==> src/rtl/wave_generator.sv <==
// rtl/wave_generator.sv - Configurable triangle / saw / one-shot ramp generator.
// Bounds and step are captured on cfg_load; arithmetic is N+1 bits so steps clamp instead of wrapping.
module wave_generator #(
  parameter int N = 8,
  parameter int S = 4
) (
  input  logic         clk,
  input  logic         rst,
  input  logic         ena,
  input  logic         cfg_load,
  input  logic [1:0]   mode,
  input  logic [N-1:0] lo,
  input  logic [N-1:0] hi,
  input  logic [S-1:0] step,
  output logic [N-1:0] out,
  output logic         dir,
  output logic         period,
  output logic         done,
  output logic         cfg_err
);

  typedef enum logic [1:0] {
    MODE_TRI     = 2'b00,
    MODE_SAW_UP  = 2'b01,
    MODE_SAW_DN  = 2'b10,
    MODE_ONESHOT = 2'b11
  } mode_e;

  mode_e        mode_q, mode_d;
  logic [N-1:0] lo_q, lo_d;
  logic [N-1:0] hi_q, hi_d;
  logic [S-1:0] step_q, step_d;
  logic [N-1:0] out_q, out_d;
  logic         dir_q, dir_d;
  logic         period_q, period_d;
  logic         done_q, done_d;
  logic         err_q, err_d;

  logic [N:0]   out_x, step_x, lo_x, hi_x, up_sum;
  logic [N-1:0] step_n, up_val, dn_val;
  logic         active;

  assign out_x  = {1'b0, out_q};
  assign lo_x   = {1'b0, lo_q};
  assign hi_x   = {1'b0, hi_q};
  assign step_x = (N+1)'(step_q);
  assign step_n = N'(step_q);
  assign up_sum = out_x + step_x;

  // out - step < lo is tested as out < lo + step so the subtraction never underflows
  assign up_val = (up_sum >= hi_x) ? hi_q : up_sum[N-1:0];
  assign dn_val = (out_x < (lo_x + step_x)) ? lo_q : (out_q - step_n);

  assign active = ena && !err_q && (step_q != '0);

  always_comb begin
    mode_d   = mode_q;
    lo_d     = lo_q;
    hi_d     = hi_q;
    step_d   = step_q;
    out_d    = out_q;
    dir_d    = dir_q;
    done_d   = done_q;
    err_d    = err_q;
    period_d = 1'b0;
    if (cfg_load) begin
      mode_d = mode_e'(mode);
      lo_d   = lo;
      hi_d   = hi;
      step_d = step;
      out_d  = lo;
      dir_d  = 1'b0;
      done_d = 1'b0;
      err_d  = (lo >= hi);
    end else if (active) begin
      case (mode_q)
        MODE_TRI: begin
          if (!dir_q) begin
            out_d = up_val;
            if (up_val == hi_q) dir_d = 1'b1;
          end else begin
            out_d = dn_val;
            if (dn_val == lo_q) begin
              dir_d    = 1'b0;
              period_d = 1'b1;
            end
          end
        end
        MODE_SAW_UP: begin
          dir_d = 1'b0;
          if (out_q == hi_q) begin
            out_d    = lo_q;
            period_d = 1'b1;
          end else begin
            out_d = up_val;
          end
        end
        MODE_SAW_DN: begin
          dir_d = 1'b1;
          if (out_q == lo_q) begin
            out_d    = hi_q;
            period_d = 1'b1;
          end else begin
            out_d = dn_val;
          end
        end
        MODE_ONESHOT: begin
          if (!done_q) begin
            out_d = up_val;
            if (up_val == hi_q) begin
              done_d   = 1'b1;
              period_d = 1'b1;
            end
          end
        end
        default: ;
      endcase
    end
  end

  always_ff @(posedge clk) begin
    if (rst) begin
      mode_q   <= MODE_TRI;
      lo_q     <= '0;
      hi_q     <= '1;
      step_q   <= S'(1);
      out_q    <= '0;
      dir_q    <= 1'b0;
      period_q <= 1'b0;
      done_q   <= 1'b0;
      err_q    <= 1'b0;
    end else begin
      mode_q   <= mode_d;
      lo_q     <= lo_d;
      hi_q     <= hi_d;
      step_q   <= step_d;
      out_q    <= out_d;
      dir_q    <= dir_d;
      period_q <= period_d;
      done_q   <= done_d;
      err_q    <= err_d;
    end
  end

  assign out     = out_q;
  assign dir     = dir_q;
  assign period  = period_q;
  assign done    = done_q;
  assign cfg_err = err_q;

endmodule
==> config.mk <==
export PLATFORM = ihp-sg13g2
export DESIGN_NAME = wave_generator
export DESIGN_NICKNAME = d
export VERILOG_FILES = /design/src/rtl/wave_generator.sv
export SDC_FILE = /design/constraint.sdc
export NUM_CORES = 1
export LEC_CHECK = 0
export ABC_AREA = 1
export BUFFER_PORTS_ARGS = -buffer_cell sg13g2_buf_2
export CORE_ASPECT_RATIO = 0.8
export CORE_MARGIN = 24
export CORE_UTILIZATION = 25
export CTS_CLUSTER_DIAMETER = 150
export DETAILED_ROUTE_END_ITERATION = 8
export PLACE_DENSITY = 0.37
export SLEW_MARGIN = 15
export SYNTH_ARGS = -nofsm -noshare
export SYNTH_HDL_FRONTEND = slang
export SYNTH_SLANG_ARGS = --single-unit
==> constraint.sdc <==
create_clock -name clk -period 4 [get_ports clk]
set_input_delay 0.4 -clock clk [delete_from_list [all_inputs] [get_ports clk]]
set_output_delay 0.4 -clock clk [all_outputs]
set_load 0.005 [all_outputs]
After elaboration in Yosys (flattened, before gate mapping)
Cells that the tools add are included.

Memories: 0. Word-level logic and storage cells: 56. Bits in latches: 0. ROM bits: 0. Output and inout port bits: 12. Bits in writable memories: 0. Bits in registers: 34. Input bits: 26.

Order comparisons: 3. Equal/unequal tests: 8. Bitwise logic cells: 1. Mux-type cells: 20. Divide/modulo/power cells: 0. $add $sub $neg: 3. Shift-type cells: 0. Multipliers: 0. Reduce and logical (&&, ||, !) cells: 12.

Operators by type and width (count): 8-bit two-way mux (8); 8-bit equality test (4); 8-bit one-hot mux with 4 select lines (1); 8-bit by 4-bit adder with 9-bit output (2); 9-bit by 8-bit greater-or-equal comparator with 1-bit output (1); 8-bit by 9-bit less-than comparator with 1-bit output (1); 1-bit two-way mux (9); 8-bit greater-or-equal comparator (1); 8-bit by 4-bit subtractor with 8-bit output (1); 2-bit AND reduction (3); 2-bit equality test (second input constant) (2); 1-bit one-hot mux with 4 select lines (1); 4-bit nonzero test (1); 3-bit != test (second input constant) (1); 1-bit one-hot mux with 3 select lines (1); 3-bit nonzero test (1); 3-bit OR reduction (1); 2-bit by 1-bit equality test with 1-bit output (second input constant) (1); 1-bit logical AND (2); 2-bit logical NOT (1); 2-bit nonzero test (1); 2-bit OR reduction (1); 1-bit logical NOT (1); 1-bit NOT (1).

Longest topological paths before layout
Gate-level depths: netlist of run 1.

Depth in word-level cells: 7. Depth in mapped cells: 22. Mapped depth without buffers: 20.

Least setup slack after synthesis of run 1
Ideal clock, no wire load.

Path type: reg-to-reg. Start: register out_q[1] (netlist: out[1]). End: register out_q[6] (netlist: out[6]). Required time: 3.882 ns. Stages on the path, launching flop included: 17. Setup time: 0.118 ns. Path buffers: 2. Arrival: 1.708 ns. Slack: 2.174 ns. Clock period less this slack: 1.826 ns. Cell sequence: dfrbpq_1 buf_8 xnor2_1 o21ai_1 o21ai_1 o21ai_1 nand3_1 xnor2_1 nand2_1 nand3_1 nand2_2 nand2_2 buf_8 nor2_1 o21ai_1 nor2_1 nor2b_1.

Cells in the longest elaborated chain, start to end: 7. Elaborated cells between the ends (all ways): 15. Classes of those cells: 2 x add/sub; 2 x order compare; 2 x eq/ne; 9 x mux.

RTL lines: from (decl) (line 33) `logic [N-1:0] out_q, out_d;`; from (signal assigned) (line 137) `out_q <= out_d;`; 8-bit by 4-bit adder with 9-bit output (line 48) `assign up_sum = out_x + step_x;`; 9-bit by 8-bit greater-or-equal comparator with 1-bit output (line 51) `assign up_val = (up_sum >= hi_x) ? hi_q : up_sum[N-1:0];`; 8-bit two-way mux (line 51); 8-bit two-way mux (on tied branches) (line 108, 78, 91); 8-bit one-hot mux with 4 select lines (*) (line 76) `case (mode_q)`; 8-bit two-way mux (*) (line 75) `end else if (active) begin`; 8-bit two-way mux (*) (line 66) `if (cfg_load) begin`.

Mark *: on every way between the ends. The rest lies on a longest branch, timed or not. The select of a mux whose other input is x is not followed. A chain may end at the register's enable or synchronous reset.

Final worst setup path of run 1
Start: register lo_q[0]. End: register dir_q (netlist: dir).

Cells in the longest elaborated chain, start to end: 7.

RTL lines: from (decl) (line 30) `logic [N-1:0] lo_q, lo_d;`; from (signal assigned) (line 134) `lo_q <= lo_d;`; 8-bit by 4-bit adder with 9-bit output (line 52) `assign dn_val = (out_x < (lo_x + step_x)) ? lo_q : (out_q - step_n);`; 8-bit by 9-bit less-than comparator with 1-bit output (line 52); 8-bit two-way mux (line 52); 8-bit equality test (*) (line 83) `if (dn_val == lo_q) begin`; 1-bit two-way mux (*) (line 83); 1-bit two-way mux (*) (line 78) `if (!dir_q) begin`; 1-bit one-hot mux with 3 select lines (*) (line 76); to (signal assigned) (line 138) `dir_q <= dir_d;`; to (decl) (line 34) `logic dir_q, dir_d;`.

Mark *: on every way between the ends. The rest lies on a longest branch, timed or not.

==> key figures, run 1 <==
Timing
  – Post-route clock period utilization: 74.49%
  – Final setup fails: 0
  – Hold Fails Final Rpt: 0
  – Worst Skew: 7.777 ps
  – Measured slew at the worst slew-check pin: 402.0 ps
  – Setup TNS: 0 ps
  – Max-fanout violation count: 0
  – Max-slew violations: 0
  – Worst rel slew slack: 83.97%
  – RSZ-0062 raised after global routing: false
  – Min Tclk post-route: 2980 ps
  – Max Fclk: 0.3356 GHz

Clock network
  – CTS buffer count: 9
  – Clock latency on the worst-skew pair: 180 ps
  – CTS Buffer Depth: 2
  – Clock slew at reported path FFs: 30 ps
  – Cts hold-fix bufs: 0
  – TritonCTS clock tree: built
  – Setup repair bufs after CTS: 0
  – Clock Sinks: 34
  – H-tree depth: 3
  – Resize count post-CTS: 0
  – Root Driver: buf_8

Final layout
  – Final #Nets: 601
  – Share of cells above drive strength 1: 8.981%
  – Most frequent cells in the layout: 97 x nand2_1, 79 x inv_1, 61 x nor2_1
  – Syn-to-layout area delta: 9.916%
  – ANT cells: 0
  – Commonest non-fill, non-tap cell in the layout: nand2_1

Flow run
  – Max-Cap Viols: 0

Pwr
  – Lkg Pwr: 1014 nW
  – Pwr Total: 1.095 mW
  – VDD IR max: 2610 µV
  – Power per cell area: 171.7 nW/µm²

GRT
  – First-pass GRT wire length: 26860 µm
  – Remaining Overflow, GRT: 0
  – Initial antenna violation count: 0
  – All-Layer GR Usage: 6.152%
  – Largest net degree at the start of global routing: 9
  – Number of global-route vias before repair: 3695

Outcome
  – Outcome: completed

Synth
  – Synth Register Bits: 34
  – Post-Syn Area per Cell: 11.37 µm²
  – Mapped cell area: 5801 µm²
  – Ys Warns: 1
  – Number of distinct library cells after synthesis: 25
  – Cells after Synth: 510
  – Post-synthesis sequential area ratio: 28.72%
  – Post-synth top flop: dfrbpq_1

Die
  – Die ar.: 40220 µm²
  – CORE AREA: 22480 µm²
  – DIE HEIGHT: 184.2 µm
  – # Taps: 0
  – Starting Density: 25.80%
  – Die Wd: 218.3 µm
  – # rows: 35
  – Ports: 38

Setup path
  – Worst path arrival time: 3030 ps
  – CP cell instances: nand2_1, o21ai_1, nand2_1, nand3_1, nand3_1, nor2_1, nand3_1, nand2_1, nor2_1, nor2_1, nand2_1, a21oi_1, buf_1, buf_1, nand3_1, nand2_1, nor2_1, nand3_1, nand2_1, a21oi_1
  – Most frequent CP cell: nand2_1
  – CP startpoint kind: flip-flop
  – Largest stage delay, worst path: 320 ps
  – Critical-path top delay cell: dfrbpq_1
  – Crit path required time: 4050 ps
  – Crit end category: flip-flop
  – Critical path class: flip-flop to flip-flop
  – Critical Path Fanout Max: 8

Drt
  – Detailed-route via count: 3400
  – Post-Route WL: 17870 µm
  – Drt via density: 5.872
  – DRT iter0 DRCs: 199
  – WL/cell: 30.85 µm
  – DR pass1 iterations: 4
  – Residual DRC: 0
  – DRT antenna net count: 0

Place
  – DP Wirelength: 14730 µm
  – Number of port buffers: 37
  – Gp weighted congestion: 0.4991

Worst hold path
  – Worst min path class: flip-flop to flip-flop
## per-stage QoR
step | util, % | instance area [µm²] | std cells | setup WS [ps] | hold WS [ps]
4_1_cts | 28.36 | 6376 | 579 | 982.9 | 343.2
6_report | 28.36 | 6376 | 579 | 1020 | 332.4
5_1_grt | 28.36 | 6376 | 579 | 566.1 | 367.9
3_5_place_dp | 27.27 | 6131 | 564 | 999.5 | 334.2
2_1_floorplan | - | 6040 | 543 | 2174 | 294.8
3_3_place_gp | 27.27 | 6131 | 564 | 1003 | 326.0
## critical path, delay by kind of cell (launching register included)
kind	cells	cell delay [ps]
compound gates	3	510
buf+inv	2	440
simple gates	15	1570
flops	1	320
## path summary, 6_finish.rpt
check	from	cells after the start	to	slack, ps
min reg2reg	cfg_err	2	cfg_err	330
max reg2reg	lo_q[0]	20	dir	1020
min	cfg_err	2	cfg_err	330
max	lo_q[0]	20	dir	1020
## area by class of cell
cell class	instances	area, µm²
Clock buffer	9	212.3
Clock inverter	6	32.66
Fill cell	1627	16100
Inverter	73	397.4
Multi-Input combinational cell	372	3384
Sequential cell	34	1666
Tie cell	34	246.8
Timing Repair Buffer	51	437.3
## layer usage
layer	routed length (µm)	part of all wire [%]	GRT usage, %
Metal5	9	0.050	0
Metal4	227	1.3	0.06636
Metal3	9832	55	12.11
Metal2	7797	44	12.38
## synthesized netlist by cell type (7+ instances only)
cell type  count  area share [%]
nand4_1        7             1.3
xnor2_1       14             3.5
xor2_1        17             4.3
inv_1         73             6.9
a21oi_1       24             3.8
nor3_1        13             2.0
buf_1         16             2.0
nor2b_1        9             1.4
nor2_1        61             7.6
a22oi_1       30             5.6
nand2b_1       8             1.3
nand2_1       97              12
dfrbpq_1      34              29
nand3_1       29             4.5
o21ai_1       45             7.0
## cells by family after synthesis
logic type	Yosys count	synth area share, %
flip-flops	34	28.72
other	1	0.1251
AND/OR/NAND/NOR	234	32.19
AO/OA/AOI/OAI	107	18.38
XOR/XNOR	31	7.759
buffers and inverters	103	12.83
## registers in the layout, summed over array words and instances, names as in the netlist
signal and cells:
lo_q 8, out 8, cfg_err 1, mode_q 2, hi_q 8, step_q 4, done 1, dir 1
period 1
## report_power, final
part / internal, mW / switching (mW)
combinational: 0.102 / 0.185
clock: 0.170 / 0.122
sequential: 0.480 / 0.0349
total: 0.752 / 0.341
Note: power is estimated with default switching activity, not from simulation.
==> run 2: changes to the inputs <==
Settings changed: ABC_AREA 1 to 0, PLACE_DENSITY 0.37 to 0.38.
Clock period 4 ns to 2.6 ns, I/O delays scaled along.
==> run 2 against run 1 <==
Net effect: cell area increased by 18%; largest power group unchanged; sequential cell count unchanged; maximum frequency grew 24%; worst hold slack worse by 76 ps; critical endpoint is now out[0]; final cell count rose by 15%; core utilization hardly changed; synthesized area is 19% higher; clock-buffer cell count did not move; critical path depth down 7; clock power increased by 50%; synthesized cell count up 14%; highest routed layer is now Metal4; routed wire length up 4.8%.
==> key figures, run 2 <==
Drt
  – Residual DRC: 0 (unchanged)
  – Post-Route WL: 18730 µm (+4.8%)
  – DRT iter0 DRCs: 201 (+1.0%)
  – Detailed-route via count: 4085 (+20%)
  – WL/cell: 28.20 µm (-8.6%)
  – DR pass1 iterations: 4 (unchanged)
  – Drt via density: 6.152 (+4.8%)
  – DRT antenna net count: 0 (unchanged)

Die
  – CORE AREA: 26610 µm² (+18%)
  – Ports: 38 (unchanged)
  – # Taps: 0 (unchanged)
  – Die ar.: 45920 µm² (+14%)
  – DIE HEIGHT: 196.5 µm (+6.7%)
  – Starting Density: 25.91% (+0.10 points)
  – Die Wd: 233.7 µm (+7.0%)
  – # rows: 38 (+8.6%)

GRT
  – Number of global-route vias before repair: 4275 (+16%)
  – Initial antenna violation count: 0 (unchanged)
  – Remaining Overflow, GRT: 0 (unchanged)
  – First-pass GRT wire length: 28890 µm (+7.6%)
  – Largest net degree at the start of global routing: 9 (unchanged)
  – All-Layer GR Usage: 5.469% (-0.68 points)

Clock network
  – Clock Sinks: 34 (unchanged)
  – Root Driver: buf_8
  – CTS Buffer Depth: 2 (unchanged)
  – H-tree depth: 3 (unchanged)
  – Clock slew at reported path FFs: 30 ps (about the same)
  – Clock latency on the worst-skew pair: 170 ps (about the same)
  – CTS buffer count: 9 (unchanged)
  – Cts hold-fix bufs: 0 (unchanged)
  – TritonCTS clock tree: built

Place
  – Number of port buffers: 37 (unchanged)
  – Pre-CTS setup slack: 139.8 ps (-859.8 ps)
  – Gp weighted congestion: 0.4851 (-2.8%)
  – DP Wirelength: 15600 µm (+5.9%)
  – Post-Place Cell Area: 7292 µm² (+19%)

Final layout
  – Area of the multi-input gates: 4474 µm² (+32%)
  – Fillers: 1940 (+19%)
  – Final #Nets: 686 (+14%)
  – Design Area, Final: 7555 µm² (+18%)
  – Share of cells above drive strength 1: 8.283% (-0.70 points)
  – Most frequent cells in the layout: 78 x o21ai_1, 63 x a21oi_1, 52 x nor2_1, 52 x nand2_1, 51 x buf_1
  – Commonest non-fill, non-tap cell in the layout: o21ai_1
  – Storage cell area: 1666 µm² (unchanged)
  – Syn-to-layout area delta: 9.579%
  – ANT cells: 0 (unchanged)

Timing
  – Setup TNS: 0 ps (unchanged)
  – Measured slew at the worst slew-check pin: 430.6 ps (+28.55 ps)
  – Max-slew violations: 0 (unchanged)
  – Max Fclk: 0.4168 GHz (+24%)
  – RSZ-0062 raised after global routing: false
  – Final WS setup: 200.7 ps (-819.8 ps)
  – Max-fanout violation count: 0 (unchanged)
  – Worst Skew: 4.684 ps (-3.093 ps)
  – Hold Fails Final Rpt: 0 (unchanged)
  – Worst rel slew slack: 82.83% (-1.1 points)
  – Post-route clock period utilization: 92.28% (+18 points)
  – Min Tclk post-route: 2399 ps (-580.2 ps)
  – Final setup fails: 0 (unchanged)

Setup path
  – Worst path arrival time: 2460 ps (-570 ps)
  – R2R setup slack: 200 ps (-820 ps)
  – CP startpoint kind: flip-flop
  – Crit path required time: 2660 ps (-1390 ps)
  – Crit end category: flip-flop
  – Critical Path Fanout Max: 7 (-1)
  – Critical path class: flip-flop to flip-flop

Synth
  – Synth top cells by count: 78 x o21ai_1, 63 x a21oi_1, 52 x nand2_1, 52 x nor2_1
  – Post-synth top flop: dfrbpq_1
  – Ys Warns: 1 (unchanged)
  – Synth Register Bits: 34 (unchanged)
  – Cell accounting for the most synthesized area: dfrbpq_1
  – Top-count cell post-synth: o21ai_1
  – Mapped cell area: 6895 µm² (+19%)
  – Post-Syn Area per Cell: 11.91 µm² (+4.7%)
  – Synth top area share: 24.16% (-4.6 points)
  – Area contributors post-synth: dfrbpq_1 24%, o21ai_1 10%, a21oi_1 8.3%
  – Number of distinct library cells after synthesis: 34 (+36%)
  – Cells after Synth: 579 (+14%)
  – Post-synthesis sequential area ratio: 24.16% (-4.6 points)

Pwr
  – Switching share of total power: 29.86% (-1.3 points)
  – Combinational share of power: 29.1% (+2.9 points)
  – Lkg Pwr: 1196 nW (+18%)
  – Power per cell area: 227.6 nW/µm² (+33%)
  – Internal Power: 1.205 mW (+60%)
  – VDD IR max: 9049 µV (+250%)
  – Sequential power share: 45.3% (-1.8 points)
  – Switching power: 0.5135 mW (+51%)
  – Clock power share: 25.5% (-1.2 points)

Outcome
  – Outcome: completed

Flow run
  – Max-Cap Viols: 0 (unchanged)

Worst hold path
  – Worst min path class: input port to flip-flop
==> run 2: worst max-delay path: stages, from the launching register on <==
cell	delay (ps)
dfrbpq_1	250
a22oi_1	130
o21ai_1	210
a21o_1	160
a21oi_1	60
or4_1	280
buf_1	140
nand4_1	70
nand4_1	120
and3_1	170
a221oi_1	170
or3_2	210
mux2_1	190
a21o_1	120
==> run 2: worst paths after layout <==
| check | start | to | depth (start not counted) |
|---|---|---|---|
| max reg2reg | step_q[1] | out[0] | 13 |
| max | step_q[1] | out[0] | 13 |
| min | rst | lo_q[4] | 2 |
| min reg2reg | cfg_err | cfg_err | 2 |
==> run 2: power groups by stage <==
stage                     clock network [mW]  logic (mW)  registers [mW]
after CTS                              0.450       0.499           0.780
final                                  0.439       0.501           0.780
after global routing                   0.474       0.563           0.786
after detailed placement                   0       0.495           0.786
after floorplan                            0       0.406           0.753
after global placement                     0       0.495           0.786
==> run 2: through the flow <==
step                      hold slack (ps)  power (mW)  cells  util [%]
final                               256.3       1.720    664     28.39
after CTS                           243.6       1.729    662     28.32
after global routing                236.4       1.822    664     28.39
after global placement              302.7       1.281    647     27.40
after floorplan                     293.6       1.159    612         -
after detailed placement            319.5       1.281    647     27.40
==> run 2: cells by family after synthesis <==
logic type	after synthesis	share of synthesized area, %
xor gates and xnor gates	32	6.737
other	1	0.1053
buffers and inverters	88	10.87
AOI/OAI and AO/OA	179	25.63
muxes	11	2.895
DFF	34	24.16
and+or+nand+nor	234	29.61
==> run 2: repair_timing <==
action / in CTS / in global routing
setup endpoints to repair: 0 / 8
setup buffers: 0 / 2
resized for setup: 0 / 1
==> run 2: layout make-up <==
cell class                      count  share of cell area (%)
Tie cell                           34                   3.266
Clock buffer                        9                   2.810
Inverter                           33                   2.402
Sequential cell                    34                   22.05
Clock inverter                      6                  0.4323
Multi-Input combinational cell    456                   59.22
Timing Repair Buffer               92                   9.822
==> run 2: routing by layer <==
layer	vias to the layer above	track usage (%)	wire length, µm
Metal2	1893	11.44	8462
Metal5	-	0	0
Metal1	2131	-	-
Metal4	0	0	291
Metal3	61	10.47	9974
